==> src/rtl/piccolo128_pkg.sv <==
// Shared constants, types and round-constant helper for the Piccolo-128 key schedule.
package piccolo128_pkg;

   localparam int          NROUNDS    = 31;
   localparam logic [4:0]  LAST_ROUND = 5'(NROUNDS - 1);
   localparam logic [31:0] CON_MASK   = 32'h6547a98b;

   typedef logic [15:0] key_word_t;
   typedef enum logic { IDLE, RUN } state_t;

   // new k[i] = old k[PERM[i]]
   localparam logic [2:0] PERM [8] = '{3'd2, 3'd1, 3'd6, 3'd7, 3'd0, 3'd3, 3'd4, 3'd5};

   function automatic logic [31:0] con_pair(input logic [4:0] r);
      logic [4:0] c;
      c = r + 5'd1;
      return {c, 5'b0, c, 2'b00, c, 5'b0, c} ^ CON_MASK;
   endfunction

endpackage

==> src/rtl/piccolo128_con_gen.sv <==
// Round-constant generator: round index r -> masked 32-bit constant pair.
module piccolo128_con_gen
   import piccolo128_pkg::*;
(
   input  logic [4:0]  round,
   output logic [31:0] con32
);

   assign con32 = con_pair(round);

endmodule

==> src/rtl/piccolo128_keysched.sv <==
// Runtime-loadable Piccolo-128 key schedule streaming 31 round-key pairs plus whitening keys.
// Optional build macro PICCOLO128_KS_ZEROIZE_EN clears key and whitening state after the final pair.
module piccolo128_keysched
   import piccolo128_pkg::*;
(
   input  logic         clk,
   input  logic         reset,
   input  logic         start,
   input  logic [127:0] key,
   output logic         busy,
   output logic         rk_valid,
   input  logic         rk_ready,
   output logic [31:0]  rk_out,
   output logic [4:0]   rk_round,
   output logic         rk_last,
   output logic [63:0]  wk_out
);

   state_t      state;
   key_word_t   key_reg [8];
   key_word_t   key_in  [8];
   logic [63:0] wk_reg;
   logic [4:0]  round;
   logic [31:0] con32;
   logic [2:0]  idx_a;
   logic [2:0]  idx_b;
   logic        handshake;

   piccolo128_con_gen u_con_gen (
      .round (round),
      .con32 (con32)
   );

   // k0 occupies the most significant word of the key bus
   always_comb begin
      for (int i = 0; i < 8; i++) key_in[i] = key[16*(7-i) +: 16];
   end

   // The register is permuted ahead of time, so the pair always sits at (2r+2, 2r+3) mod 8.
   assign idx_a     = {round[1:0], 1'b0} + 3'd2;
   assign idx_b     = idx_a | 3'd1;
   assign handshake = rk_valid & rk_ready;

   assign rk_out   = rk_valid ? {key_reg[idx_a] ^ con32[31:16], key_reg[idx_b] ^ con32[15:0]} : '0;
   assign rk_round = round;
   assign wk_out   = wk_reg;

   // NOTE: all state below uses non-blocking assignments so every register samples pre-edge values.
   always_ff @(posedge clk) begin
      if (reset) begin
         state <= IDLE;
         // NOTE: the key register array is small and holds secret material, so it is reset explicitly.
         for (int i = 0; i < 8; i++) key_reg[i] <= '0;
         wk_reg   <= '0;
         round    <= '0;
         busy     <= 1'b0;
         rk_valid <= 1'b0;
         rk_last  <= 1'b0;
      end else begin
         case (state)
            IDLE: begin
               if (start) begin
                  state <= RUN;
                  for (int i = 0; i < 8; i++) key_reg[i] <= key_in[i];
                  wk_reg   <= {key_in[0][15:8], key_in[1][7:0], key_in[1][15:8], key_in[0][7:0],
                               key_in[4][15:8], key_in[7][7:0], key_in[7][15:8], key_in[4][7:0]};
                  round    <= '0;
                  busy     <= 1'b1;
                  rk_valid <= 1'b1;
                  rk_last  <= 1'b0;
               end
            end
            RUN: begin
               if (handshake) begin
                  if (round == LAST_ROUND) begin
                     state    <= IDLE;
                     busy     <= 1'b0;
                     rk_valid <= 1'b0;
                     rk_last  <= 1'b0;
`ifdef PICCOLO128_KS_ZEROIZE_EN
                     for (int i = 0; i < 8; i++) key_reg[i] <= '0;
                     wk_reg <= '0;
`endif
                  end else begin
                     round   <= round + 5'd1;
                     rk_last <= (round == LAST_ROUND - 5'd1);
                     if (round[1:0] == 2'd2) begin
                        for (int i = 0; i < 8; i++) key_reg[i] <= key_reg[PERM[i]];
                     end
                  end
               end
            end
            default: state <= IDLE;
         endcase
      end
   end

endmodule

==> config.mk <==
export PLATFORM = asap7
export DESIGN_NAME = piccolo128_keysched
export DESIGN_NICKNAME = d
export VERILOG_FILES = /design/src/rtl/piccolo128_pkg.sv /design/src/rtl/piccolo128_con_gen.sv /design/src/rtl/piccolo128_keysched.sv
export SDC_FILE = /design/constraint.sdc
export NUM_CORES = 1
export LEC_CHECK = 0
export ABC_CLOCK_PERIOD_IN_PS = 185
export BUFFER_PORTS_ARGS = -buffer_cell BUFx2_ASAP7_75t_R
export CAP_MARGIN = 20
export CORE_MARGIN = 1
export CORE_UTILIZATION = 51
export CORNER = BC
export DETAILED_ROUTE_END_ITERATION = 16
export GPL_TIMING_DRIVEN = 0
export MAX_ROUTING_LAYER = M5
export PLACE_DENSITY = 0.74
export RECOVER_POWER = 50
export SETUP_SLACK_MARGIN = 15.0
export SLEW_MARGIN = 25
export SYNTH_ARGS = -nofsm -noshare
export SYNTH_HDL_FRONTEND = slang
export SYNTH_HIERARCHICAL = 1
export SYNTH_MINIMUM_KEEP_SIZE = 0
export SYNTH_SLANG_ARGS = --single-unit
==> constraint.sdc <==
# times in ps, capacitances in fF
create_clock -name clk -period 185 [get_ports clk]
set_input_delay 9.25 -clock clk [delete_from_list [all_inputs] [get_ports clk]]
set_output_delay 9.25 -clock clk [all_outputs]
set_load 2 [all_outputs]
Word level (Yosys, flattened, before mapping)
Memories as Yosys holds them, arrays and structs flattened.
Cells that the tools add are included.
{"block": "totals", "register_bits": 72, "mem_bits_rw": 128, "inputBits": 132, "output_inout_bits": 104, "elab_cells": 86, "n_memories": 1}
{"memory": "key_reg", "words": 8, "word_bits": 16, "rd": 9, "rd_ports_with_merged_regs": 0, "wr": 8, "line": "piccolo128_keysched.sv:20", "source": "key_word_t key_reg [8];"}
{"block": "classes", "addsub": 2, "eq_ne": 8, "mux": 44, "bitwise": 21, "n_reduce_logical": 5}
{"cell": "16-bit two-way mux", "count": 16}
{"cell": "32-bit two-way mux", "count": 1}
{"cell": "16-bit XOR", "count": 2}
{"cell": "1-bit two-way mux", "count": 20}
{"cell": "16-bit NOT", "count": 1}
{"cell": "1-bit OR", "count": 16}
{"cell": "5-bit two-way mux", "count": 3}
{"cell": "5-bit equality test (second input constant)", "count": 2}
{"cell": "5-bit case mux with 2 select lines", "count": 1}
{"cell": "1-bit case mux with 2 select lines", "count": 3}
{"cell": "2-bit AND reduction", "count": 3}
{"cell": "3-bit AND reduction", "count": 2}
{"cell": "5-bit by 1-bit adder with 5-bit output (second input constant)", "count": 1}
{"cell": "2-bit by 1-bit != test with 1-bit output (second input constant)", "count": 2}
{"cell": "2-bit != test (second input constant)", "count": 2}
{"cell": "3-bit by 2-bit adder with 3-bit output (second input constant)", "count": 1}
{"cell": "2-bit equality test (second input constant)", "count": 1}
{"cell": "1-bit bitwise AND", "count": 1}
{"cell": "0-bit != test", "count": 1}
{"cell": "1-bit NOT", "count": 1}

Longest topological paths before layout
Gate-level depths: netlist of run 1.
{"block": "depth", "ltp_word": 9, "ltp_mapped": 8, "mapped_depth_nobuf": 5}

By module
The synthesis of run 1 kept the hierarchy.
{"module": "piccolo128_keysched", "instances": 1, "cells_each": 1195, "area_per_inst_um2": 152.274, "seq_area_each_um2": 58.320}
{"module": "piccolo128_con_gen", "instances": 1, "cells_each": 37, "area_per_inst_um2": 3.237, "seq_area_each_um2": 0.000}

Worst setup path before layout of run 1
OpenSTA, ideal clock, no wires.
{"block": "synth_timing", "path_type": "register to output", "startpoint": "register round[0] (netlist: rk_round[0])", "endpoint": "output port rk_out[31]", "t_arrival_ps": 207.7, "t_required_ps": 175.8, "setup_slack_ps": -31.9, "stages_incl_launch_ff": 9, "n_path_buf": 3, "cell_sequence": "DFFHQNx1 -> INVx1 -> BUFx2 -> BUFx2 -> AND4x2 -> XOR2x1 -> BUFx2 -> OR3x1 -> AND3x1"}
{"block": "synth_between", "elab_cells_between_ends": 5, "classes_between": "2 x add/sub; 1 x mux; 1 x bitwise; 1 x memory"}
{"item": "from (decl)", "line": "piccolo128_keysched.sv:23", "source": "logic [4:0] round;"}
{"item": "from (signal assigned)", "line": "piccolo128_keysched.sv:85", "source": "round <= round + 5'd1;"}
{"item": "5-bit by 1-bit adder with 5-bit output", "line": "piccolo128_pkg.sv:16", "source": "c = r + 5'd1;"}
{"item": "via con32[4]", "line": "piccolo128_keysched.sv:24", "source": "logic [31:0] con32;"}
{"item": "16-bit XOR", "line": "piccolo128_keysched.sv:44", "source": "assign rk_out = rk_valid ? {key_reg[idx_a] ^ con32[31:16], key_reg[idx_b] ^ con32[15:0]} : '0;"}
{"item": "32-bit two-way mux", "line": "piccolo128_keysched.sv:44"}
{"item": "to (decl)", "line": "piccolo128_keysched.sv:13", "source": "output logic [31:0] rk_out,"}
The timed path passes the listed nets, and every way through them passes these cells.

Worst setup path after layout of run 1
Ends and elaborated chain as after synthesis.

==> results of run 1 <==
-- through the flow --
stage,setup slack [ps],instances
after global routing,-96.8,2057
after global placement,-46.1,1604
after detailed placement,-47.5,1604
after CTS,-89.4,2012
final,-88.2,2057
after floorplan,-11.7,1242
-- synth_stat cells (2+ instances only) --
| cell | number | area share [%] |
|---|---|---|
| DFFHQNx1 | 200 | 38 |
| OAI21x1 | 49 | 3.7 |
| AND4x1 | 26 | 1.7 |
| OR2x2 | 32 | 1.8 |
| AND2x2 | 5 | 0.28 |
| OA21x2 | 3 | 0.20 |
| AO221x2 | 11 | 1.1 |
| AND3x1 | 85 | 4.8 |
| OR4x1 | 2 | 0.13 |
| AOI21x1 | 50 | 3.8 |
| NOR2x1 | 17 | 0.96 |
| XNOR2x2 | 2 | 0.21 |
| BUFx4f | 3 | 0.23 |
| OR5x1 | 2 | 0.15 |
| BUFx3 | 14 | 0.79 |
| XOR2x1 | 2 | 0.23 |
| OA211x2 | 145 | 11 |
| INVx1 | 202 | 5.7 |
| OR3x1 | 54 | 3.0 |
| AO21x1 | 3 | 0.17 |
| XOR2x2 | 2 | 0.21 |
| NAND2x1 | 70 | 3.9 |
| AOI211x1 | 16 | 1.8 |
| AO222x2 | 25 | 2.8 |
| AO221x1 | 76 | 7.1 |
| BUFx2 | 121 | 5.7 |
| BUFx6f | 3 | 0.28 |
-- how the worst max path moves through the flow --
stage	start	endpoint	slack [ps]	cells past startpoint
final	rk_round[0]	rk_out[31]	-88	9
after global routing	rk_round[1]	rk_out[17]	-97	9
after CTS	rk_round[0]	rk_out[31]	-89	9
after detailed placement	rk_round[0]	rk_out[31]	-47	9
after global placement	rk_round[0]	rk_out[31]	-46	9
after floorplan	rk_round[0]	rk_out[31]	-12	8
-- layout make-up --
class                   count  area, µm²
multi-input cells         685       78.6
fillers                  1377       76.0
flip-flops and latches    200       58.4
repair buffers            655       51.4
plain buffers             141       16.0
inverters                 204       9.11
clock buffers              25       5.61
well taps                 128       3.73
clock inverters             7       1.14
tie cells                  12      0.525
-- logic make-up after synthesis --
group	count (synthesis)	share of synthesized area, %
AND/OR/NAND/NOR	298	17.2
flip-flops	200	37.5
buffers and inverters	345	12.7
other	2	0.0563
AO/OA/AOI/OAI	380	31.8
XOR/XNOR	7	0.750
-- cell usage in the layout (no fill, tap or decap), types with 26 or more instances in the layout --
master / netlist / routed
INVx1: 202 / 197
OR3x1: 54 / 54
NAND2x1: 70 / 51
AO221x1: 76 / 76
AND4x1: 26 / 26
AOI21x1: 50 / 50
DFFHQNx1: 200 / 197
AND3x1: 85 / 84
BUFx3: 14 / 72
BUFx2: 121 / 649
OR2x2: 32 / 32
BUFx12f: 0 / 26
BUFx6f: 3 / 40
OAI21x1: 49 / 49
OA211x2: 145 / 145
-- routing by layer --
layer  global-route usage (%)  up-vias  wire length [µm]
M6                          -        0                 0
M7                          -        -                 0
M1                          -     5711                 -
M5                       5.20        0               265
M4                       3.68      251               683
M2                       34.1     8210              1640
M3                       36.0     1449              2740
-- power by group through the flow --
| stage | logic (µW) | clock network (µW) | registers, µW |
|---|---|---|---|
| finish | 1030 | 1560 | 1850 |
| detailed placement | 777 | 0 | 1900 |
| floorplan | 555 | 0 | 1890 |
| CTS | 973 | 1550 | 1850 |
| global placement | 772 | 0 | 1900 |
| global route | 1060 | 1590 | 1860 |
-- timing repair --
item | CTS | global route
gates cloned | 8 | 2
pin swaps | 48 | 45
resized for setup | 161 | 42
endpoints found under the setup margin | 210 | 215
hold buffers | 336 | 37
hold endpoints to repair | 200 | 26
setup buffers | 32 | 6
-- critical path: stages, from the launching register on --
cell      delay [ps]
DFFHQNx1          42
INVx2             10
BUFx6f            14
BUFx12f           13
AND4x2            25
XOR2x1            25
BUFx3             20
OR3x1             11
AND3x1            21
BUFx3             16
==> reports/metrics.cfg, run 1 <==
[job]
cap_violations=0

[clocking]
cts_buffer_depth=2
cts_num_sinks=200
h-tree-depth=4
clkLatencyLatePin_ps=67
path_clk_slew_ps=16
cts_tree=built
cts_buffers=17
root_buffer=BUFx4

[sta]
tns_ps=-4313
worst_slew_pin_slew_ps=63.4
finalMaxSlewViolations=0
post-route-min-period_ps=273
slew_headroom_pct=80.2
fin_worst_skew_ps=5.81
setup_viol=158
rsz0062_at_grt=true
hold_slack_ps=1.49
post-route-worst-setup-slack_ps=-88.2
finalHoldViolCount=0
period_share_pct=148
max_freq_mhz=3660

[setup_path]
reg2reg_depth=7
worst-setup-path-type=flip-flop to primary output
r2r-start=rk_round[0]
ff2ff_setup_slack_ps=-21
worst_ep_required_time_ps=176
worstSetupStartpointType=flip-flop
worstPathArrival_ps=264
cp_max_fo=6
end_kind=primary output
timing.rr.end=key_reg[4][11]

[detailed_routing]
remaining_drc_errors=0
wl_per_cell_um=2.59
vias_per_cell=7.59
routed_wl_um=5330
first_pass_iters=4
drt_iter0_drc=534
antenna_left=0
vias=15600

[power]
pwr-share-clk_pct=35.1
ir_worst_vdd_uv=8560
p_switching_uw=1220
p_comb_share_pct=23.1
switching_share_pct=27.4
power_uw=4440
cell_internal_pwr_uw=3220
seqPwrFrac_pct=41.8
leakagePower_uw=0.154
power_density_nw_per_um2=19800

[yosys]
synth-seq-area-share_pct=37.5
synth_area_um2=156
synth.distinct_cells=39
yosys_most_used_dff=DFFHQNx1
avgSynthCellArea_um2=0.126
yosysWarnings=33
async_flop_share_pct=0
ys_ff_latch=200
syn_inst=1232

[floorplanning]
initial_core_util_pct=51.8
die_w_um=19.5
num_io_pins=236
coreArea_um2=300
rows=64
die_h_um=19.5
dieArea_um2=379

[placement]
place.gp.congestion=0.690
post-dp-hpwl_um=3620
postPlaceCellArea_um2=179
numPortBuffers=234

[finish]
drive_gt1_share_pct=56.4
n_antenna_cell=0
largest_register_ffs=128
syn_to_final_growth_pct=44.3
fin_nets=2048
stdcell_area_um2=224
fin_util_pct=74.7

[outcome]
status=finished with violations
failed_checks=setup timing

[global_route]
grtUsageTotal_pct=21.3
grt_max_degree=18
overflow=0
grt_pass1_vias=14300
grt_pass1_wl_um=7760

[worst_hold_path]
min_path_type=input pin to flip-flop
whs_path_depth=5
whs_endpoint=key_reg[6][15]
min_from=key[31]

(Power assumes the default switching activity.)
==> run 2: changes to the inputs <==
--- a/config.mk
+++ b/config.mk
@@ -7,16 +7,17 @@
 export LEC_CHECK = 0
 export ABC_CLOCK_PERIOD_IN_PS = 185
 export BUFFER_PORTS_ARGS = -buffer_cell BUFx2_ASAP7_75t_R
-export CAP_MARGIN = 20
+export CAP_MARGIN = 10
 export CORE_MARGIN = 1
 export CORE_UTILIZATION = 51
 export CORNER = BC
 export DETAILED_ROUTE_END_ITERATION = 16
+export GPL_ROUTABILITY_DRIVEN = 1
 export GPL_TIMING_DRIVEN = 0
 export MAX_ROUTING_LAYER = M5
 export PLACE_DENSITY = 0.74
 export RECOVER_POWER = 50
-export SETUP_SLACK_MARGIN = 15.0
+export SETUP_SLACK_MARGIN = 10.0
 export SLEW_MARGIN = 25
 export SYNTH_ARGS = -nofsm -noshare
 export SYNTH_HDL_FRONTEND = slang
==> reports/metrics.cfg, run 2 (same netlist as run 1, synthesis figures left out) <==
[setup_path]
reg2reg_depth=9  ; +2
crit_start=rk_round[0]
timing.rr.end=key_reg[4][10]
cpMostUsedCell=BUFx3
critPathMaxStageDelay_ps=39  ; -3 ps
crit_chain=INVx1 -> BUFx6f -> BUFx12f -> AND4x2 -> XOR2x1 -> BUFx3 -> OR3x1 -> AND3x1 -> BUFx3
worst_ep_required_time_ps=176  ; about the same
endpoint=rk_out[31]
r2r-start=rk_valid
worst-setup-path-type=flip-flop to primary output
worstSetupStartpointType=flip-flop
end_kind=primary output
ff2ff_setup_slack_ps=-23  ; -2 ps
worstPathArrival_ps=272  ; +8 ps
crit_slowest_cell=DFFHQNx1
cp_max_fo=5  ; -1

[sta]
post-route-worst-setup-slack_ps=-96.2  ; -7.97 ps
max_freq_mhz=3560  ; -2.8%
period_share_pct=152  ; +4.3 points
setup_viol=148  ; -6.3%
post-route-min-period_ps=281  ; +7.97 ps
hold_slack_ps=1.27  ; -0.226 ps
rsz0062_at_grt=true
finalHoldViolCount=0  ; unchanged
worst_slew_pin_slew_ps=60.6  ; -2.85 ps
tns_ps=-4653  ; -341 ps
finalMaxSlewViolations=0  ; unchanged
slew_headroom_pct=81.1  ; +0.89 points
fin_worst_skew_ps=5.67  ; -0.146 ps

[placement]
numPortBuffers=234  ; unchanged
place_inst=1604  ; unchanged
place.gp.congestion=0.696  ; +0.87%
post-dp-hpwl_um=3590  ; -0.92%
pre_cts_slack_ps=-46.4  ; +1.04 ps

[finish]
final_cell_mix=654 x BUFx2, 198 x INVx1, 196 x DFFHQNx1
fin_nets=2080  ; +1.6%
syn_to_final_growth_pct=47.5
drive_gt1_share_pct=56.4  ; about the same
largest_register_ffs=128  ; unchanged
final_common_cell=BUFx2
instances_no_fill=2089  ; +1.6%
n_antenna_cell=0  ; unchanged
fillers=1335  ; -3.1%

[clocking]
cts_tree=built
cts_num_sinks=200  ; unchanged
clkLatencyLatePin_ps=67  ; about the same
cts_buffers=17  ; unchanged
h-tree-depth=4  ; unchanged
path_clk_slew_ps=16  ; about the same
root_buffer=BUFx4
cts_buffer_depth=2  ; unchanged

[detailed_routing]
remaining_drc_errors=0  ; unchanged
vias_per_cell=7.65  ; +0.70%
wl_per_cell_um=2.65  ; +2.3%
first_pass_iters=6  ; +2
drt_iter0_drc=514  ; -3.7%
antenna_left=0  ; unchanged
routed_wl_um=5540  ; +3.9%
vias=16000  ; +2.3%
m3WireLength_um=2860  ; +4.5%
wl_m2_um=1680  ; +2.2%
m4WireLength_um=732  ; +7.2%

[power]
power_density_nw_per_um2=19200  ; -2.8%
ir_worst_vdd_uv=8560  ; about the same
power_uw=4410  ; -0.64%
leakagePower_uw=0.162  ; +4.9%

[floorplanning]
num_io_pins=236  ; unchanged
die_w_um=19.5  ; unchanged
rows=64  ; unchanged
initial_core_util_pct=51.8  ; unchanged
dieArea_um2=379  ; unchanged
coreArea_um2=300  ; unchanged
die_h_um=19.5  ; unchanged

[global_route]
grtUsageTotal_pct=21.7  ; +0.38 points
grt_pass1_wl_um=7810  ; +0.75%
overflow=0  ; unchanged
grt_max_degree=19  ; +1
grt_pass1_vias=14300  ; +0.41%

[worst_hold_path]
min_path_type=input pin to flip-flop
min_from=key[86]
whs_path_depth=5  ; unchanged

[outcome]
failed_checks=setup timing
status=finished with violations

[job]
cap_violations=0  ; unchanged

[run 2: metal layers]
layer | vias up | part of all wire [%] | global-route usage [%]
M7 | - | 0 | -
M6 | 0 | 0 | -
M5 | 0 | 4.7 | 5.14
M4 | 249 | 13 | 4.30
M3 | 1526 | 52 | 37.0
M2 | 8424 | 30 | 33.8
M1 | 5776 | - | -
[run 2: layout make-up]
| cell class | count | area, µm² | share of cell area (%) |
|---|---|---|---|
| timing repair buffer | 688 | 56.0 | 24.4 |
| clock buffer | 22 | 5.03 | 2.19 |
| tap | 128 | 3.73 | 1.63 |
| multi-input combinational | 685 | 77.8 | 33.9 |
| tie | 12 | 0.525 | 0.229 |
| sequential | 200 | 58.4 | 25.4 |
| inverter | 204 | 9.14 | 3.98 |
| clock inverter | 10 | 2.08 | 0.909 |
| buffer | 140 | 16.8 | 7.32 |
[run 2: worst max-delay path: cells and delay by family, from the launching register on]
kind / cells / cell delay, ps
xor+xnor: 1 / 28
flops: 1 / 39
buf+inv: 5 / 76
simple gates: 3 / 59
[run 2: metrics by stage]
stage	utilization [%]	area (µm²)
after CTS	73.9	222
after detailed placement	59.4	178
after global routing	76.4	229
final	76.4	229
after floorplan	-	158
after global placement	59.4	178
[run 2: where the power goes]
group          total, µW  internal, µW  switching, µW  leakage, µW
sequential          1850          1780           74.1       0.0325
clock               1520           819            700      0.00574
combinational       1040           562            479        0.124
total               4410          3160           1250        0.162
[run 2: how the worst min path moves through the flow]
| stage | end | slack, ps |
|---|---|---|
| after global placement | key_reg[5][8] | 28 |
| after CTS | key_reg[5][8] | -20 |
| final | key_reg[2][6] | 1 |
| after global routing | key_reg[2][8] | 0.04 |
| after detailed placement | key_reg[5][9] | 28 |
| after floorplan | key_reg[1][2] | 15 |
[run 2: what timing repair did]
| item | in CTS | in global routing |
|---|---|---|
| endpoints found under the hold margin | 200 | 30 |
| setup endpoints to repair | 210 | 188 |
| cloned | 19 | 4 |
| hold buffers | 339 | 46 |
| setup buffers | 36 | 12 |
| gates resized for setup | 205 | 55 |
| pin swaps | 71 | 26 |
==> run 3: changes to the inputs <==
==> constraint.sdc (replaced) <==
# times in ps, capacitances in fF
create_clock -name clk -period 185 [get_ports clk]
set_input_delay 18.5 -clock clk [delete_from_list [all_inputs] [get_ports clk]]
set_output_delay 18.5 -clock clk [all_outputs]
set_load 2 [all_outputs]
==> reports/metrics.cfg, run 3 (same netlist as run 1, synthesis figures left out) <==
[finish]
n_antenna_cell=0  ; unchanged
drive_gt1_share_pct=54.1  ; -2.3 points
largest_register_ffs=128  ; unchanged
final_common_cell=BUFx2
final_cell_mix=555 x BUFx2, 198 x INVx1, 197 x DFFHQNx1
syn_to_final_growth_pct=42.5
fin_nets=1989  ; -4.4%

[setup_path]
crit_chain=BUFx6f -> BUFx6f -> BUFx12f -> BUFx3 -> BUFx6f -> NAND2x1 -> OA211x2 -> OR3x1 -> AND3x1 -> BUFx3
worst-setup-path-type=flip-flop to primary output
r2r-start=rk_round[3]
worstPathArrival_ps=269  ; -3 ps
worst_ep_required_time_ps=167  ; -9 ps
cp_max_fo=7  ; +2
timing.rr.end=key_reg[0][0]
end_kind=primary output
cpMostUsedCell=BUFx6f
critPathMaxStageDelay_ps=42  ; +4 ps
worstSetupStartpointType=flip-flop
crit_slowest_cell=DFFHQNx1
reg2reg_depth=8  ; -1
ff2ff_setup_slack_ps=-29  ; -7 ps

[clocking]
cts_num_sinks=200  ; unchanged
clkLatencyLatePin_ps=68  ; about the same
cts_tree=built
cts_buffer_depth=2  ; unchanged
cts_buffers=17  ; unchanged
root_buffer=BUFx4
path_clk_slew_ps=15  ; about the same
h-tree-depth=4  ; unchanged

[worst_hold_path]
min_path_type=input pin to flip-flop
whs_endpoint=key_reg[6][15]
min_from=key[31]
whs_path_depth=4  ; -1

[detailed_routing]
remaining_drc_errors=0  ; unchanged
vias_per_cell=7.72  ; +0.95%
vias=15400  ; -3.4%
antenna_left=0  ; unchanged
drt_iter0_drc=457  ; -11%
wl_per_cell_um=2.65  ; +0.19%
first_pass_iters=4  ; -2
routed_wl_um=5300  ; -4.2%
m3WireLength_um=2690  ; -6.1%
m4WireLength_um=726  ; -0.82%
wl_m2_um=1670  ; -0.42%

[floorplanning]
initial_core_util_pct=51.8  ; unchanged
coreArea_um2=300  ; unchanged
die_w_um=19.5  ; unchanged
die_h_um=19.5  ; unchanged
dieArea_um2=379  ; unchanged
rows=64  ; unchanged
num_io_pins=236  ; unchanged

[sta]
finalHoldViolCount=1  ; +1
slew_headroom_pct=79.8  ; -1.3 points
hold_slack_ps=-0.249  ; -1.52 ps
setup_viol=153  ; +3.4%
period_share_pct=156  ; +3.5 points
rsz0062_at_grt=true
post-route-min-period_ps=288  ; +6.49 ps
post-route-worst-setup-slack_ps=-103  ; -6.49 ps
finalMaxSlewViolations=0  ; unchanged
max_freq_mhz=3480  ; -2.3%
worst_slew_pin_slew_ps=64.6  ; +4.01 ps
fin_worst_skew_ps=6.09  ; +0.426 ps

[placement]
place.gp.congestion=0.694  ; -0.37%
numPortBuffers=234  ; unchanged
pre_cts_slack_ps=-57.6  ; -11.2 ps
post-dp-hpwl_um=3600  ; +0.37%

[power]
ir_worst_vdd_uv=7170  ; -16%
power_density_nw_per_um2=18900  ; -1.5%
leakagePower_uw=0.156  ; -3.7%
power_uw=4200  ; -4.8%

[job]
cap_violations=0  ; unchanged

[global_route]
grt_max_degree=20  ; +1
grt_pass1_vias=13700  ; -4.3%
grtUsageTotal_pct=20.7  ; -0.94 points
grt_pass1_wl_um=7540  ; -3.6%
overflow=0  ; unchanged

[outcome]
failed_checks=hold timing, setup timing
status=finished with violations

## run 3: cell types whose count changed in the layout (fill, tap and decap cells not counted), moves of 2 or more
cell	previous run	this run
BUFx12f	39	29
BUFx3	78	86
INVx3	4	1
NAND2x1	65	68
CKINVDCx10	0	2
BUFx4f	10	8
NAND2x2	5	2
BUFx24	3	0
BUFx2	654	555
CKINVDCx5p33	5	1
BUFx6f	48	61
CKINVDCx6p67	0	3
## run 3: power by group
part           total (µW)  internal (µW)  switching [µW]
combinational         983            523             461
clock                1370            642             724
sequential           1850           1770            72.2
## run 3: worst max path at each step
| stage | startpoint | to | slack (ps) |
|---|---|---|---|
| floorplan | rk_round[0] | rk_out[31] | -21 |
| global placement | rk_round[0] | rk_out[31] | -57 |
| detailed placement | rk_round[0] | rk_out[31] | -58 |
| CTS | rk_round[0] | rk_out[31] | -103 |
| global route | rk_round[0] | rk_out[31] | -110 |
| finish | rk_round[1] | rk_out[20] | -103 |
## run 3: layout make-up
| cell class | instances | area (µm²) |
|---|---|---|
| tie cells | 12 | 0.525 |
| multi-input cells | 685 | 77.8 |
| flip-flops and latches | 200 | 58.4 |
| clock buffers | 21 | 3.86 |
| repair buffers | 597 | 48.9 |
| well taps | 128 | 3.73 |
| fillers | 1437 | 78.9 |
| plain buffers | 140 | 16.4 |
| inverters | 204 | 9.21 |
| clock inverters | 11 | 2.84 |
## run 3: what timing repair did
item	in CTS	in global routing
setup buffers	31	25
resized for setup	170	79
endpoints found under the hold margin	175	14
pin swaps	50	37
hold buffers	271	14
gates cloned	14	10
endpoints found under the setup margin	211	203
## run 3: metrics by stage
| stage | setup TNS [ps] | instances | cell area [µm²] | util (%) |
|---|---|---|---|---|
| floorplan | -294 | 1242 | 158 | - |
| global placement | -2524 | 1604 | 179 | 59.4 |
| detailed placement | -2640 | 1604 | 179 | 59.4 |
| CTS | -5522 | 1951 | 215 | 71.5 |
| global route | -6347 | 1998 | 222 | 73.7 |
| finish | -5871 | 1998 | 222 | 73.7 |
## run 3: routing by layer
metal / track usage [%] / up-vias / part of all wire (%)
M7: - / - / 0
M6: - / 0 / 0
M5: 4.60 / 0 / 4.1
M4: 3.81 / 203 / 14
M3: 34.4 / 1465 / 51
M2: 34.1 / 8162 / 31
M1: - / 5594 / -
## run 3: critical path: cells and delay by family (launching register included)
| family | cells | cell delay [ps] |
|---|---|---|
| and+or+nand+nor | 3 | 40 |
| AOI/OAI and AO/OA | 1 | 28 |
| buffers and inverters | 6 | 90 |
| DFF | 1 | 42 |
